`config.mk`:
```
export PLATFORM = asap7
export DESIGN_NAME = instr_sequencer
export DESIGN_NICKNAME = d
export VERILOG_FILES = /design/src/rtl/instr_sequencer.sv
export SDC_FILE = /design/constraint.sdc
export NUM_CORES = 1
export LEC_CHECK = 0
export ABC_AREA = 0
export ABC_CLOCK_PERIOD_IN_PS = 330
export BUFFER_PORTS_ARGS = -buffer_cell BUFx2_ASAP7_75t_R
export CAP_MARGIN = 20
export CORE_MARGIN = 1.2
export CORE_UTILIZATION = 54
export CORNER = TC
export CTS_CLUSTER_SIZE = 24
export DETAILED_ROUTE_END_ITERATION = 8
export PLACE_DENSITY_LB_ADDON = 0.05
export SKIP_LAST_GASP = 1
export SLEW_MARGIN = 40
export SYNTH_ARGS = -nofsm -noshare
export SYNTH_HDL_FRONTEND = slang
export SYNTH_SLANG_ARGS = --single-unit
```
`constraint.sdc`:
```
# times in ps, capacitances in fF
create_clock -name clk -period 330 [get_ports clk]
set_input_delay 16.5 -clock clk [delete_from_list [all_inputs] [get_ports clk]]
set_output_delay 16.5 -clock clk [all_outputs]
set_load 0.5 [all_outputs]
```
`src/rtl/instr_sequencer.sv`:
```
// instr_sequencer: fetches instructions from an instruction memory and issues
// them one at a time to the instruction decoder. For multi-cycle operations it
// waits for op_done before the next fetch. END_CHAIN retires the program and an
// illegal opcode aborts it with a sticky error flag.
module instr_sequencer #(
  parameter int INSTR_WIDTH = 28,
  parameter int IMEM_AWIDTH = 8,
  parameter int CNT_WIDTH   = 16
) (
  input  logic                   clk,
  input  logic                   resetn,
  input  logic                   start,
  input  logic [IMEM_AWIDTH-1:0] start_addr,
  output logic                   imem_rd_en,
  output logic [IMEM_AWIDTH-1:0] imem_addr,
  input  logic [INSTR_WIDTH-1:0] imem_rdata,
  output logic [INSTR_WIDTH-1:0] instruction,
  output logic                   instr_valid,
  input  logic                   op_done,
  output logic                   busy,
  output logic                   done,
  output logic                   error,
  output logic [CNT_WIDTH-1:0]   instr_count
);

  localparam logic [3:0] OP_END_CHAIN = 4'd12;
  localparam logic [INSTR_WIDTH-1:0] INSTR_RESET = {OP_END_CHAIN, {(INSTR_WIDTH-4){1'b0}}};

  typedef enum logic [2:0] {
    S_IDLE,
    S_FETCH,
    S_MEMWAIT,
    S_DECODE,
    S_ISSUE,
    S_WAIT_DONE,
    S_FINISH
  } state_t;

  state_t                 state;
  state_t                 state_nxt;
  logic [IMEM_AWIDTH-1:0] pc;
  logic [INSTR_WIDTH-1:0] instr_q;
  logic                   error_q;
  logic [CNT_WIDTH-1:0]   cnt_q;
  logic [3:0]             opcode;

  assign opcode = instr_q[INSTR_WIDTH-1 -: 4];

  // Opcodes 13..15 have no decoder meaning and abort the program.
  function automatic logic is_illegal(input logic [3:0] op);
    return op >= 4'd13;
  endfunction

  // Datapath operations that complete asynchronously and report via op_done.
  function automatic logic is_multi(input logic [3:0] op);
    return (op == 4'd4) || (op == 4'd5) || (op == 4'd6) || (op == 4'd8) ||
           (op == 4'd9) || (op == 4'd10) || (op == 4'd11);
  endfunction

  // Issue counter increments but sticks at all-ones instead of wrapping.
  function automatic logic [CNT_WIDTH-1:0] sat_inc(input logic [CNT_WIDTH-1:0] v);
    return (&v) ? v : v + 1'b1;
  endfunction

  // State register.
  always_ff @(posedge clk or negedge resetn) begin
    if (!resetn) state <= S_IDLE;
    else         state <= state_nxt;
  end

  // Next-state decode; start is only honoured in IDLE.
  always_comb begin
    state_nxt = state;
    unique case (state)
      S_IDLE:      if (start) state_nxt = S_FETCH;
      S_FETCH:     state_nxt = S_MEMWAIT;
      S_MEMWAIT:   state_nxt = S_DECODE;
      S_DECODE:    state_nxt = is_illegal(opcode) ? S_IDLE : S_ISSUE;
      S_ISSUE: begin
        if (opcode == OP_END_CHAIN) state_nxt = S_FINISH;
        else if (is_multi(opcode))  state_nxt = S_WAIT_DONE;
        else                        state_nxt = S_FETCH;
      end
      S_WAIT_DONE: if (op_done) state_nxt = S_FETCH;
      S_FINISH:    state_nxt = S_IDLE;
      default:     state_nxt = S_IDLE;
    endcase
  end

  // Program counter: loaded on start, advanced after single-cycle issue or op_done.
  always_ff @(posedge clk or negedge resetn) begin
    if (!resetn) begin
      pc <= '0;
    end else begin
      if (state == S_IDLE && start)
        pc <= start_addr;
      else if (state == S_ISSUE && opcode != OP_END_CHAIN && !is_multi(opcode))
        pc <= pc + 1'b1;
      else if (state == S_WAIT_DONE && op_done)
        pc <= pc + 1'b1;
    end
  end

  // Instruction register: captures memory read data only in MEMWAIT.
  always_ff @(posedge clk or negedge resetn) begin
    if (!resetn)                instr_q <= INSTR_RESET;
    else if (state == S_MEMWAIT) instr_q <= imem_rdata;
  end

  // Sticky error and saturating issue counter, both cleared by an accepted start.
  always_ff @(posedge clk or negedge resetn) begin
    if (!resetn) begin
      error_q <= 1'b0;
      cnt_q   <= '0;
    end else begin
      if (state == S_IDLE && start) begin
        error_q <= 1'b0;
        cnt_q   <= '0;
      end else if (state == S_DECODE && is_illegal(opcode)) begin
        error_q <= 1'b1;
      end else if (state == S_ISSUE) begin
        cnt_q <= sat_inc(cnt_q);
      end
    end
  end

  assign imem_rd_en  = (state == S_FETCH);
  assign imem_addr   = pc;
  assign instruction = instr_q;
  assign instr_valid = (state == S_ISSUE);
  assign busy        = (state != S_IDLE);
  assign done        = (state == S_FINISH);
  assign error       = error_q;
  assign instr_count = cnt_q;

endmodule

```
==> results.yml <==
layout:
  num_antenna_cells: 0
  most-common-layout-cells: "BUFx2, INVx1, DFFASRHQNx1, TIEHIx1, AO21x1"
  final_util: 0.8098
  synthToLayoutAreaGrowth_pct: 43.78
  register_area_um2: 21.23
  drive_gt1_frac: 0.4576
  num-fill-cells: 401
  nNetsFinal: 640
  multi_input_area_um2: 20.63
  layout_commonest_cell: "BUFx2"
worst_setup_path:
  worst-r2r-cell-count: 6
  crit_arrival_ps: 369
  startpoint_type: "flop"
  critPathKind: "flop to flop"
  required_ps: 377
  critPathCaptureType: "flop"
  cp_max_fo: 7
timing:
  finalWorstSetupSlack_ps: 8.132
  worstMarginPinSlew_ps: 114.2
  slew_viol_final: 0
  maxClockFrequency_ghz: 3.107
  slew_headroom: 0.6431
  final.setup_skew_ps: 10.07
  timing.final.crit_period_ps: 321.9
  rsz0062_at_grt: "no"
  period_share: 0.9754
  setup_viol: 0
  hold_viol: 0
  fin_setup_tns_ps: 0
synth:
  synth_cell_types: 30
  synth_top_area_cell: "DFFASRHQNx1"
  synth_comb_area_leader: "simple AND/OR/NAND/NOR gates"
  syn_inst: 337
  yosys_warnings: 1
  syn_avg_cell_area_um2: 0.1359
  synth_compound_area_frac: 0.2194
  synth_fa_ha_area_frac: 0
  yosysSeqAreaShare: 0.4635
  yosysTopAreaCellShare: 0.4635
  synth-simple-area-share: 0.2241
  yosys_register_bits: 56
  synth_xor_area_frac: 0.007004
  synthesis.area_um2: 45.80
  synth_area_leaders: "DFFASRHQNx1, AO21x1, NOR2x1, INVx1, OAI21x1"
status:
  status: "completed"
drt:
  wl_per_cell_um: 1.766
  dr.pass1.iters: 4
  wirelength_mm: 1.178
  wl_m2_um: 365
  dr.first_iter.drc_count: 150
  postRouteAntennaNets: 0
  wl_m3_um: 605
  num_vias: 4168
  wl_m4_um: 145
  via_per_inst: 6.249
  drc_errors: 0
floorplan:
  dieArea_um2: 134.8
  fp.dieH_um: 11.61
  io_pins: 97
  initial_core_util: 0.5632
  design.core.area_um2: 81.31
  dieWidth_um: 11.61
  core.rowCount: 33
job:
  cap_violations: 0
clocking:
  numCtsBuffers: 5
  clk_latency_ps: 66
  cts_max_path_buffers: 2
  cts.sinks: 56
  cts_tree: "built"
  path_clk_slew_ps: 58
  clock-root-buffer: "BUFx2"
  cts-htree-levels: 2
placed_design:
  portBuffers: 96
  pre_cts_ws_ps: 23.46
  hpwlAfterDp_um: 760.7
  gp_congestion: 0.5612
global_routing:
  grt.m2_usage: 0.2206
  use_m3: 0.2351
  grt_pass1_vias: 4093
  track_usage: 0.1079
  grt_pass1_wl_mm: 1.911
  top_usage_layer: "M3"
  gr-total-overflow: 0
  grt_max_degree: 41
  grt_use_m4: 0.03560
power_and_ir_drop:
  leakagePower_nw: 48.79
  peakVddDrop_v: 0.005854
  power.density_nw_per_um2: 15480
hold_path:
  hp-class: "primary input to asynchronous set/reset pin"
## flip-flops by register name, summed over array words and instances (netlist names)
| signal | cells |
|---|---|
| error | 1 |
| imem_addr | 8 |
| instr_count | 16 |
| instruction | 28 |
| state | 3 |
## through the flow
stage,cells,power [mW],hold WS [ps],area [µm²]
detailed placement,558,0.8370,40.37,57.74
floorplan,392,0.6992,-10.17,48.20
global placement,558,0.8297,39.55,57.74
finish,667,1.019,2.172,65.84
CTS,667,1.005,2.882,65.84
global route,667,1.058,1.494,65.84
## cells by family after synthesis
group / Yosys count
AOI/OAI and AO/OA: 89
xor gates and xnor gates: 2
buffers and inverters: 75
DFF: 56
other: 1
and+or+nand+nor: 114
## routing by layer
| layer | part of all wire | up-vias |
|---|---|---|
| M3 | 0.51 | 365 |
| M7 | 0 | - |
| M6 | 0 | 0 |
| M4 | 0.12 | 63 |
| M2 | 0.31 | 2161 |
| M1 | - | 1579 |
| M5 | 0.052 | 0 |
## cells in the mapped netlist, drive strengths merged
| cell type | count |
|---|---|
| TIEHI | 1 |
| OR5 | 1 |
| AO32 | 1 |
| XNOR2 | 2 |
| OA22 | 1 |
| AO221 | 1 |
| OR3 | 13 |
| NAND2 | 13 |
| OR4 | 13 |
| AOI21 | 3 |
| AOI221 | 1 |
| BUF | 16 |
| AO33 | 1 |
| OA31 | 1 |
| AND5 | 1 |
| AO211 | 1 |
| OA21 | 8 |
| NOR2 | 37 |
| AND4 | 2 |
| DFFASRHQN | 56 |
| OAI21 | 13 |
| OA211 | 7 |
| AO21 | 45 |
| AO31 | 6 |
| OR2 | 5 |
| AND2 | 17 |
| INV | 59 |
| AND3 | 12 |
## what timing repair did
item                                   in CTS  in global routing
endpoints found under the hold margin      62                  0
gates resized for setup                     0                  0
setup buffers                               0                  0
hold buffers                              101                  0
## worst max-delay path, cell delays in order (launching register included)
cell         delay (ps)
DFFASRHQNx1          75
OR5x1                65
OR4x2                52
BUFx3                25
OA21x2               35
XNOR2x2              33
AND2x2               19
## where the power goes
part | internal (mW) | switching, mW | leakage [nW]
sequential | 0.272 | 0.0681 | 9.06
clock | 0.0236 | 0.0753 | 0.853
combinational | 0.313 | 0.267 | 38.9
total | 0.609 | 0.411 | 48.8
## final cells by class
cell class,count,share of cell area
Clock buffer,5,0.005536
Clock inverter,3,0.005757
Inverter,59,0.03919
Multi-Input combinational cell,205,0.3133
Sequential cell,56,0.3224
Tap cell,66,0.02923
Tie cell,56,0.03720
Timing Repair Buffer,217,0.2473
## worst paths after layout
path | slack [ps] | endpoint | start
worst max-delay path | 8 | instr_count[0] | instr_count[10]
worst min-delay path | 2 | instr_count[9] | resetn
max in group asynchronous | 236 | instruction[26] | resetn
worst min register to register | 59 | instr_count[15] | instr_count[15]
worst max register to register | 8 | instr_count[0] | instr_count[10]
min in group clk | 3 | imem_addr[0] | start_addr[0]
Note: power is estimated with default switching activity, not from simulation.
